==> src/rtl/uart_rx_unit.sv <==
// 8N1 UART receiver: 2-flop synchronizer, mid-bit sampling FSM, registered
// byte output with a one-cycle completion strobe.
`timescale 1ns/1ps

module uart_rx_unit #(
   parameter int BAUD_RATE = 115200,
   parameter int CLK_HZ    = 25000000
) (
   input  logic       i_Clk,
   input  logic       i_reset,
   input  logic       i_serial,
   output logic [7:0] o_rx_data,
   output logic       o_rx_done
);

   localparam int CLKS_PER_BIT = CLK_HZ / BAUD_RATE;
   localparam int HALF_BIT     = (CLKS_PER_BIT - 1) / 2;
   localparam int CNT_W        = (CLKS_PER_BIT > 1) ? $clog2(CLKS_PER_BIT) : 1;

   localparam logic [CNT_W-1:0] BIT_LAST  = CNT_W'(CLKS_PER_BIT - 1);
   localparam logic [CNT_W-1:0] HALF_LAST = CNT_W'((HALF_BIT > 0) ? HALF_BIT - 1 : 0);

   typedef enum logic [2:0] {
      IDLE,
      START,
      DATA,
      STOP,
      DONE,
      WAIT_IDLE
   } state_t;

   logic             sync_1;
   logic             rx_s;

   state_t           state,   state_n;
   logic [CNT_W-1:0] clk_cnt, clk_cnt_n;
   logic [2:0]       bit_idx, bit_idx_n;
   logic [7:0]       shift,   shift_n;
   logic [7:0]       data_r,  data_n;
   logic             done_r,  done_n;

   // Synchronizer resets to the idle-high line level so reset never looks like a start edge.
   always_ff @(posedge i_Clk) begin
      if (!i_reset) begin
         sync_1 <= 1'b1;
         rx_s   <= 1'b1;
      end else begin
         sync_1 <= i_serial;
         rx_s   <= sync_1;
      end
   end

   always_ff @(posedge i_Clk) begin
      if (!i_reset) begin
         state   <= IDLE;
         clk_cnt <= '0;
         bit_idx <= '0;
         shift   <= '0;
         data_r  <= '0;
         done_r  <= 1'b0;
      end else begin
         state   <= state_n;
         clk_cnt <= clk_cnt_n;
         bit_idx <= bit_idx_n;
         shift   <= shift_n;
         data_r  <= data_n;
         done_r  <= done_n;
      end
   end

   // Every counter hits a terminal count and returns to zero; nothing wraps mid-bit.
   always_comb begin
      state_n   = state;
      clk_cnt_n = clk_cnt;
      bit_idx_n = bit_idx;
      shift_n   = shift;
      data_n    = data_r;
      done_n    = 1'b0;

      unique case (state)
         IDLE: begin
            clk_cnt_n = '0;
            bit_idx_n = '0;
            if (!rx_s) begin
               state_n = START;
            end
         end

         START: begin
            if (clk_cnt == HALF_LAST) begin
               clk_cnt_n = '0;
               state_n   = rx_s ? IDLE : DATA;
            end else begin
               clk_cnt_n = clk_cnt + CNT_W'(1);
            end
         end

         DATA: begin
            if (clk_cnt == BIT_LAST) begin
               clk_cnt_n        = '0;
               shift_n[bit_idx] = rx_s;
               if (bit_idx == 3'd7) begin
                  bit_idx_n = '0;
                  state_n   = STOP;
               end else begin
                  bit_idx_n = bit_idx + 3'd1;
               end
            end else begin
               clk_cnt_n = clk_cnt + CNT_W'(1);
            end
         end

         STOP: begin
            if (clk_cnt == BIT_LAST) begin
               clk_cnt_n = '0;
               state_n   = rx_s ? DONE : WAIT_IDLE;
            end else begin
               clk_cnt_n = clk_cnt + CNT_W'(1);
            end
         end

         DONE: begin
            data_n  = shift;
            done_n  = 1'b1;
            state_n = IDLE;
         end

         WAIT_IDLE: begin
            clk_cnt_n = '0;
            bit_idx_n = '0;
            if (rx_s) begin
               state_n = IDLE;
            end
         end

         default: begin
            state_n = IDLE;
         end
      endcase
   end

   assign o_rx_data = data_r;
   assign o_rx_done = done_r;

endmodule

==> config.mk <==
export PLATFORM = ihp-sg13g2
export DESIGN_NAME = uart_rx_unit
export DESIGN_NICKNAME = d
export VERILOG_FILES = /design/src/rtl/uart_rx_unit.sv
export SDC_FILE = /design/constraint.sdc
export NUM_CORES = 1
export LEC_CHECK = 0
export BUFFER_PORTS_ARGS = -buffer_cell sg13g2_buf_2
export CAP_MARGIN = 30
export CORE_AREA = 30 30 115 110
export DETAILED_ROUTE_END_ITERATION = 8
export DIE_AREA = 0 0 145 140
export PLACE_DENSITY = 0.72
export SLEW_MARGIN = 25
export SYNTH_ARGS = -nofsm -noshare
export SYNTH_HDL_FRONTEND = slang
export SYNTH_SLANG_ARGS = --single-unit
==> constraint.sdc <==
create_clock -name i_Clk -period 1.31 [get_ports i_Clk]
set_clock_uncertainty 0.2 [all_clocks]
set_input_delay 0.3275 -clock i_Clk [delete_from_list [all_inputs] [get_ports i_Clk]]
set_output_delay 0.3275 -clock i_Clk [all_outputs]
set_load 0.01 [all_outputs]
# Word level (Yosys, flattened, before mapping)

Index checks and enable logic that the tools add are counted.
Widths: inputs -> output; s select.

Add/sub/neg operators: 2
$lt $le $gt $ge: 2
Eq/ne operators: 14
Multiplexer cells: 19
Reduce and logical (&&, ||, !) cells: 9

Operators with widths:

| kind                | number |
|---|---|
| $mux 3              | 8 |
| $pmux 8 s3          | 1 |
| $mux 8              | 2 |
| $pmux 3 s5          | 1 |
| $ne 2x2->1 const B  | 6 |
| $eq 3x3->1 const B  | 3 |
| $add 8x1->8 const B | 1 |
| $bwmux 8            | 1 |
| $eq 8x7->1 const B  | 1 |
| $eq 8x8->1 const B  | 1 |
| $eq 3x2->1 const B  | 2 |
| $pmux 3 s2          | 1 |
| $reduce_and 6->1    | 1 |
| $lt 3x4->1 const B  | 1 |
| $reduce_and 2->1    | 2 |
| $reduce_or 2->1     | 2 |
| $add 3x1->3 const B | 1 |
| $demux 1 s3         | 1 |
| $eq 3x1->1 const B  | 1 |
| $ge 3x1->1 const B  | 1 |
| $logic_not 3->1     | 1 |
| $mux 1              | 3 |
| $reduce_bool 3->1   | 1 |
| $mux 2              | 1 |
| other kinds (2)     | 2 |

Register bits after elaboration: 33
Output and inout port bits: 9
Word-level logic and storage cells: 54

# Longest topological paths before layout

Gate-level depths: netlist of the first run.

Word-level depth: 5
Depth in mapped cells: 7
Mapped depth without buffers: 5

# Worst setup path before layout of the first run

No wires, ideal clock.

Path kind: flip-flop to flip-flop
From: register clk_cnt[0]
To: register shift[6]
Setup time: 0.116 ns
Data arrival time: 1.118 ns
Setup slack: -0.124 ns
Cell stages (with the launch flop): 8
Buffers on the path: 2
Period minus slack after synthesis: 1.434 ns
Cell sequence: dfrbpq_1 buf_8 or2_1 nor4_2 buf_8 nand4_1 mux2_1 and2_1

Cells in the longest elaborated chain, start to end: 2

Ends and longest elaborated chain:

| element                    | line | text |
|---|---|---|
| start, declared            | 36   | `logic [CNT_W-1:0] clk_cnt, clk_cnt_n;` |
| start signal, assigned     | 63   | `clk_cnt <= clk_cnt_n;` |
| $eq 8x8->1                 | 99   | `if (clk_cnt == BIT_LAST) begin` |
| $reduce_and 2->1 (no line) | -    |  |
| end signal, assigned       | 65   | `shift <= shift_n;` |
| end, declared              | 38   | `logic [7:0] shift, shift_n;` |

No other way between the ends.
A chain may end at the register's enable or synchronous reset.

# Worst setup path after layout of the first run

From: register clk_cnt[2]
To: register shift[3]

Same word-level chain as after synthesis.

==> results of run 1 <==
[path summary, 6_finish.rpt]
path                                  from  endpoint  cells after the start
worst max register to register  clk_cnt[2]  shift[3]                      6
worst max-delay path            clk_cnt[2]  shift[3]                      6
worst min register to register      sync_1      rx_s                      1
worst min-delay path              i_serial    sync_1                      2
[routing by layer]
layer | track usage | up-vias
Metal1 | - | 807
Metal2 | 0.0961 | 644
Metal3 | 0.0644 | 20
Metal4 | 0 | 0
Metal5 | 0 | -
[worst max-delay path, delay by kind of cell (launching register included)]
kind / cells / cell delay (ns)
DFF: 1 / 0.19
and+or+nand+nor: 4 / 0.57
buffers and inverters: 1 / 0.17
muxes: 1 / 0.17
[report_power, final]
group / total [mW] / internal [mW] / switching, mW
Combinational: 0.0580 / 0.0170 / 0.0410
Clock: 0.528 / 0.267 / 0.261
Sequential: 1.36 / 1.36 / 0.00333
Total: 1.95 / 1.65 / 0.305
[synth_stat cells (all sizes together)]
master | number | area [µm²]
buf | 11 | 147
a21oi | 13 | 118
o21ai | 18 | 163
tiehi | 1 | 7.26
a22oi | 3 | 32.5
nand4 | 14 | 152
nand2b | 5 | 50.8
mux2 | 8 | 145
nand2 | 18 | 131
nor3 | 8 | 72.6
inv | 5 | 27.2
dfrbpq | 33 | 1620
nor2 | 12 | 87.1
and4 | 1 | 14.5
xnor2 | 1 | 14.5
nor2b | 5 | 49.0
nand3 | 5 | 45.4
xor2 | 6 | 87.1
and2 | 11 | 99.8
or2 | 2 | 18.1
nor4 | 4 | 54.4
[cell type report]
type / count / area [µm²]
sequential: 33 / 1620
tie: 33 / 240
inverter: 5 / 27.2
multi-input combinational: 134 / 1400
timing repair buffer: 51 / 470
clock inverter: 7 / 38.1
clock buffer: 9 / 131
fill: 348 / 2780
[metrics by stage]
stage          hold slack, ns  power, mW  setup WS, ns  TNS (ns)   util
2_1_floorplan          0.0526       1.42       -0.0787    -0.269      -
3_3_place_gp           0.0599       1.43       -0.0695    -0.446  0.535
3_5_place_dp           0.0624       1.43        -0.106    -0.865  0.535
4_1_cts                0.0479       1.96        -0.119    -0.937  0.572
5_1_grt                0.0446       2.01        -0.205     -2.44  0.585
6_report               0.0541       1.95        -0.107    -0.946  0.585
[what timing repair did]
item                                    in CTS  in global routing
hold buffers                                 0                  0
resized for setup                            7                 14
setup buffers                                7                  3
pin swaps                                    6                  8
endpoints found under the setup margin      17                 21
[logic make-up after synthesis]
| family | count (synthesis) | synth area share |
|---|---|---|
| AOI/OAI and AO/OA | 34 | 0.100 |
| xor gates and xnor gates | 7 | 0.0324 |
| buffers and inverters | 16 | 0.0556 |
| DFF | 33 | 0.516 |
| muxes | 8 | 0.0463 |
| other | 1 | 0.00232 |
| and+or+nand+nor | 85 | 0.247 |
[state kept, by name (all words and copies together), names as in the netlist]
| signal | flops |
|---|---|
| state | 3 |
| o_rx_done | 1 |
| clk_cnt | 8 |
| shift | 8 |
| o_rx_data | 8 |
| bit_idx | 3 |
| sync_1 | 1 |
| rx_s | 1 |
==> results.yml, run 1 <==
status:
  status: "finished with violations"
  violations: "negative setup slack"
pwr:
  power-per-cell-area_nw_per_um2: 497
  ir_drop_uv: 3220
  p_leak_nw: 195
grt:
  grt_max_degree: 9
  antenna_found_initial: 0
  grt_pass1_vias: 1564
  gr-total-overflow: 0
  grtUsageTotal: 0.0392
  grt_pass1_wl_mm: 9.02
floorplan:
  design.core.area_um2: 6710
  initial_core_util: 0.467
  die_area_um2: 20300
  rows: 21
  taps: 0
  chipHeight_um: 140
  ios: 12
  die_w_um: 145
critical_path:
  r2r_setup_slack_ns: -0.11
  setup.worst_path.class: "reg2reg"
  endpoint_kind: "register"
  cp_max_fo: 8
  crit_chain: "nand2b_1 > nor4_2 > buf_2 > nand4_1 > mux2_1 > and2_1"
  crit_arrival_ns: 1.33
  slowest_stage: "nor4_2"
  cp.required_ns: 1.22
  start_kind: "register"
  slowest_delay_ns: 0.23
timing:
  layout_setup_ws_ns: -0.107
  rsz0062_at_grt: "yes"
  tightest_slew_ns: 0.211
  finalSetupViolCount: 15
  fmax_mhz: 706
  finalHoldViolations: 0
  drv_fanout: 0
  report.final.slew_viol_count: 0
  fin_crit_sh: 1.08
  relSlewSlack: 0.916
  min_period_ns: 1.42
finish:
  diodes: 0
  final_common_cell: "tiehi"
  mostFrequentLayoutCells: "tiehi, dfrbpq_1, buf_1"
  layout-drive-gt1-share: 0.169
  fin_area_um2: 3920
  finish.net_count: 270
  areaGrowthSynthToFinish_pct: 25.2
  layoutNonFillerInstCount: 272
placement:
  dpl_cell_area_um2: 3590
  dp_cells: 250
  gp_congestion: 0.480
  io_buffers: 11
  post-dp-hpwl_mm: 4.10
routing:
  ant_nets: 0
  wirelength_mm: 5.62
  drt_iter0_drc: 85
  viasPerCell: 5.41
  drt_pass1_iterations: 4
  drc_errors: 0
  wl_metal4_um: 56
  wire_per_inst_um: 20.7
  num_vias: 1471
  routed.top_layer: "Metal4"
  metal2_length_mm: 2.94
  wl_metal3_mm: 2.62
yosys:
  yosysWarnings: 1
  syn_avg_cell_area_um2: 17.0
  synth_cells: 184
  ys_types: 27
  syn_area_um2: 3130
  seq_area_frac_synth: 0.516
  ys_ff_latch: 33
worst_hold_path:
  worstHoldPathType: "in2reg"
flow_run:
  cap_violations: 0
clocking:
  clk_path_buf_depth: 2
  cts_buffers: 9
  numClockSinks: 33
  cts_tree: "built"
  h-tree-depth: 3
  clk_latency_ns: 0.23
  clk_pin_slew_ns: 0.04
  root_buffer: "buf_4"
No activity file was read; power rests on OpenSTA's default activity.
==> run 2, diff against run 1 <==
- SKIP_CTS_REPAIR_TIMING: default -> 1
==> results.yml, run 2 (synthesis results as in run 1) <==
clocking:
  clk_path_buf_depth: 2
  h-tree-depth: 3
  cts_tree: "built"
  clk_latency_ns: 0.23
  root_buffer: "buf_4"
  numClockSinks: 33
  cts_buffers: 9
  clk_pin_slew_ns: 0.04
timing:
  rsz0062_at_grt: "yes"
  relSlewSlack: 0.911
  min_period_ns: 1.43
  setup_tns_ns: -1.03
  fin_crit_sh: 1.09
  finalSetupViolCount: 14
  finalHoldViolations: 0
  timing.hold.ws_ns: 0.0528
  tightest_slew_ns: 0.222
  layout_setup_ws_ns: -0.122
  report.final.slew_viol_count: 0
  fmax_mhz: 699
  drv_fanout: 0
routing:
  num_vias: 1513
  viasPerCell: 5.56
  drt_pass1_iterations: 4
  wirelength_mm: 5.43
  wire_per_inst_um: 20.0
  drc_errors: 0
  drt_iter0_drc: 75
  ant_nets: 0
pwr:
  power-per-cell-area_nw_per_um2: 507
  ir_drop_uv: 2810
  p_leak_nw: 196
grt:
  grt_max_degree: 9
  grt_pass1_vias: 1536
  grtUsageTotal: 0.0381
  grt_pass1_wl_mm: 8.72
  antenna_found_initial: 0
  gr-total-overflow: 0
critical_path:
  slowest_delay_ns: 0.23
  cp.required_ns: 1.23
  slowest_stage: "nor4_2"
  critical_path_buf_inv_count: 1
  cpLargestDelayFamily: "simple AND/OR/NAND/NOR gates"
  cp_max_fo: 8
  crit_chain: "nand2b_2 > nor4_2 > buf_2 > nand4_1 > mux2_1 > and2_1"
  setup.worst_path.class: "reg2reg"
  crit_arrival_ns: 1.35
  start_kind: "register"
  endpoint_kind: "register"
placement:
  io_buffers: 11
  dp_cells: 250
  dpl_cell_area_um2: 3590
  gp_congestion: 0.480
  place_ws_ns: -0.106
  post-dp-hpwl_mm: 4.10
floorplan:
  die_w_um: 145
  die_area_um2: 20300
  initial_core_util: 0.467
  chipHeight_um: 140
  rows: 21
  ios: 12
  design.core.area_um2: 6710
  taps: 0
worst_hold_path:
  worstHoldPathType: "in2reg"
status:
  violations: "negative setup slack"
  status: "finished with violations"
finish:
  fin_area_um2: 3840
  fillers: 360
  mostFrequentLayoutCells: "tiehi, dfrbpq_1, buf_1"
  layoutNonFillerInstCount: 272
  finish.net_count: 270
  final_common_cell: "tiehi"
  layout-drive-gt1-share: 0.143
  diodes: 0
  areaGrowthSynthToFinish_pct: 22.6
flow_run:
  cap_violations: 0
==> run 2: per-layer routing <==
metal | up-vias | global-route usage | routed length, µm
Metal1 | 808 | - | -
Metal2 | 660 | 0.0916 | 2740
Metal3 | 39 | 0.0639 | 2570
Metal5 | - | 0 | 39
Metal4 | 6 | 0 | 81
==> run 2: worst register-to-register path, stage by stage (launching register included) <==
cell      delay [ns]
dfrbpq_2        0.19
nand2b_2        0.11
nor4_2          0.23
buf_2           0.18
nand4_1         0.15
mux2_1          0.17
and2_1          0.08
==> run 2: cell type report <==
class	instances	area, µm²	share of cell area
Sequential cell	33	1620	0.422
Multi-Input combinational cell	134	1370	0.356
Timing Repair Buffer	51	421	0.110
Tie cell	33	240	0.0623
Clock buffer	9	131	0.0340
Clock inverter	7	38.1	0.00992
Inverter	5	27.2	0.00708
==> run 2: per-stage QoR <==
stage,power [mW],utilization
after global placement,1.43,0.535
after CTS,1.96,0.560
after global routing,2.01,0.573
after detailed placement,1.43,0.535
final,1.95,0.573
after floorplan,1.42,-
==> run 2: worst paths after layout <==
path	start	end	slack (ns)	cells past startpoint
max	clk_cnt[2]	shift[3]	-0.12	6
min	i_serial	sync_1	0.05	2
max reg2reg	clk_cnt[2]	shift[3]	-0.12	6
min reg2reg	sync_1	rx_s	0.09	1
==> run 2: report_power, final <==
| part | internal [mW] | switching [mW] |
|---|---|---|
| clock network | 0.267 | 0.260 |
| logic | 0.0168 | 0.0398 |
| registers | 1.36 | 0.00315 |
| total | 1.65 | 0.303 |
==> run 3, diff against run 2 <==
- ABC_AREA: default -> 1
- CORE_AREA: 30 30 115 110 -> 30 30 116 111
- DIE_AREA: 0 0 145 140 -> 0 0 146 141
==> results.yml, run 3 <==
status:
  status: "complete, no violations"
critical_path:
  reg2reg_from: "clk_cnt[6]"
  cp.required_ns: 1.20
  r2r_setup_slack_ns: 0.08
  setup.worst_path.class: "reg2reg"
  cp_max_fo: 4
  crit_arrival_ns: 1.12
  endpoint_kind: "register"
  reg2reg_to: "state[0]"
  start_kind: "register"
  reg2regPathDepth: 10
grt:
  gr-total-overflow: 0
  antenna_found_initial: 0
  grt_pass1_wl_mm: 8.63
  grt_max_degree: 9
  grtUsageTotal: 0.0364
  grt_pass1_vias: 1565
yosys:
  yosys.area.top_type: "dfrbpq_1"
  synth_compound_area_frac: 0.123
  syn_avg_cell_area_um2: 14.4
  synth_flop_cell: "dfrbpq_1"
  synthXorXnorAreaFrac: 0.0135
  syn_area_um2: 3220
  ys_ff_latch: 33
  synthSimpleGateAreaFrac: 0.292
  synth_mux_area_frac: 0
  synth_top_area_frac: 0.502
  synth.area.top_cells: "dfrbpq_1, nand2_1, a21oi_1"
  seq_area_frac_synth: 0.502
  ys_types: 24
  synth_cells: 224
  synth_common_cells: "nand2_1, dfrbpq_1, nor2_1"
  synth_comb_area_leader: "simple AND/OR/NAND/NOR gates"
  synth_most_common_cell: "nand2_1"
  yosysWarnings: 1
routing:
  viasPerCell: 5.05
  drt_pass1_iterations: 4
  num_vias: 1496
  wirelength_mm: 5.10
  wire_per_inst_um: 17.2
  ant_nets: 0
  drc_errors: 0
  drt_iter0_drc: 55
finish:
  diodes: 0
  mostFrequentLayoutCells: "nand2_1, dfrbpq_1, tiehi"
  fin_area_um2: 3840
  layout-drive-gt1-share: 0.166
  areaGrowthSynthToFinish_pct: 19.3
  finish.net_count: 294
  layoutNonFillerInstCount: 296
timing:
  rsz0062_at_grt: "yes"
  drv_fanout: 0
  layout_setup_ws_ns: 0.0820
  relSlewSlack: 0.905
  timing.hold.ws_ns: 0.0692
  finalSetupViolCount: 0
  report.final.slew_viol_count: 0
  finalHoldViolations: 0
  tightest_slew_ns: 0.238
  fmax_mhz: 814
  fin_crit_sh: 0.937
  min_period_ns: 1.23
clocking:
  clk_pin_slew_ns: 0.04
  clk_latency_ns: 0.22
  numClockSinks: 33
  root_buffer: "buf_4"
  cts_tree: "built"
  h-tree-depth: 3
  clk_path_buf_depth: 2
  cts_buffers: 9
placement:
  dp_cells: 275
  dpl_cell_area_um2: 3630
  place_ws_ns: 0.0833
  io_buffers: 11
  post-dp-hpwl_mm: 3.94
  gp_congestion: 0.473
pwr:
  pwr-share-seq: 0.551
  power.switching_mw: 0.809
  p_int_mw: 2.15
  clockPowerShare: 0.174
  ir_drop_uv: 8130
  p_leak_nw: 193
  combinationalPowerShare: 0.276
  power-per-cell-area_nw_per_um2: 770
  netSwitchingFraction: 0.274
floorplan:
  design.core.area_um2: 6780
  chipHeight_um: 141
  die_w_um: 146
  die_area_um2: 20600
  ios: 12
  initial_core_util: 0.475
  rows: 21
  taps: 0
worst_hold_path:
  min_path_cells: 2
  worstHoldPathType: "in2reg"
  hp-start: "i_serial"
  hold_end: "sync_1"
flow_run:
  cap_violations: 0
[run 3: cell types whose count changed after synthesis, sizes merged, moves of 4 or more]
cell | before | now
and2 | 11 | 0
nand2 | 18 | 42
buf | 11 | 5
a21oi | 13 | 28
nand4 | 14 | 0
mux2 | 8 | 0
xor2 | 6 | 1
inv | 5 | 29
nand3 | 5 | 17
nor4 | 4 | 0
nor2 | 12 | 37
[run 3: layout make-up]
type                    count  area (µm²)
flip-flops and latches     33        1620
multi-input cells         156        1380
inverters                  29         180
fillers                   402        2940
tie cells                  33         240
clock buffers               9         131
repair buffers             29         256
clock inverters             7        38.1
[run 3: metal layers]
metal	up-vias	global-route usage	routed length, µm
Metal2	624	0.0891	2760
Metal5	-	0	17
Metal1	846	-	-
Metal4	2	0	85
Metal3	24	0.0598	2230
[run 3: power by group through the flow]
| stage | Combinational (mW) | Sequential (mW) | Clock [mW] |
|---|---|---|---|
| 2_1_floorplan | 0.546 | 1.65 | 0 |
| 3_3_place_gp | 0.779 | 1.64 | 0 |
| 3_5_place_dp | 0.786 | 1.65 | 0 |
| 4_1_cts | 0.790 | 1.63 | 0.532 |
| 5_1_grt | 0.935 | 1.64 | 0.572 |
| 6_report | 0.816 | 1.63 | 0.514 |
[run 3: stage by stage]
step / power (mW) / TNS [ns] / util
2_1_floorplan: 2.19 / 0 / -
3_3_place_gp: 2.42 / 0 / 0.536
3_5_place_dp: 2.43 / 0 / 0.536
4_1_cts: 2.95 / 0 / 0.560
5_1_grt: 3.15 / -0.0626 / 0.567
6_report: 2.96 / 0 / 0.567
[run 3: logic make-up after synthesis]
| group | count (synthesis) |
|---|---|
| flip-flops | 33 |
| XOR/XNOR | 3 |
| AO/OA/AOI/OAI | 43 |
| AND/OR/NAND/NOR | 110 |
| buffers and inverters | 34 |
| other | 1 |
[run 3: how the worst max path moves through the flow]
stage,from,to
floorplan,state[1],clk_cnt[7]
global placement,state[2],shift[2]
CTS,state[2],shift[6]
global route,state[2],shift[6]
detailed placement,state[2],shift[6]
finish,clk_cnt[6],state[0]
[run 3: worst max-delay path, stage by stage (launching register included)]
cell	delay, ns
dfrbpq_1	0.21
inv_1	0.04
nor2_1	0.08
nand2_2	0.10
nor2_2	0.09
nor2_2	0.07
nor2_2	0.10
nand2_2	0.07
nand2_1	0.04
nand2_1	0.04
nor2b_1	0.06
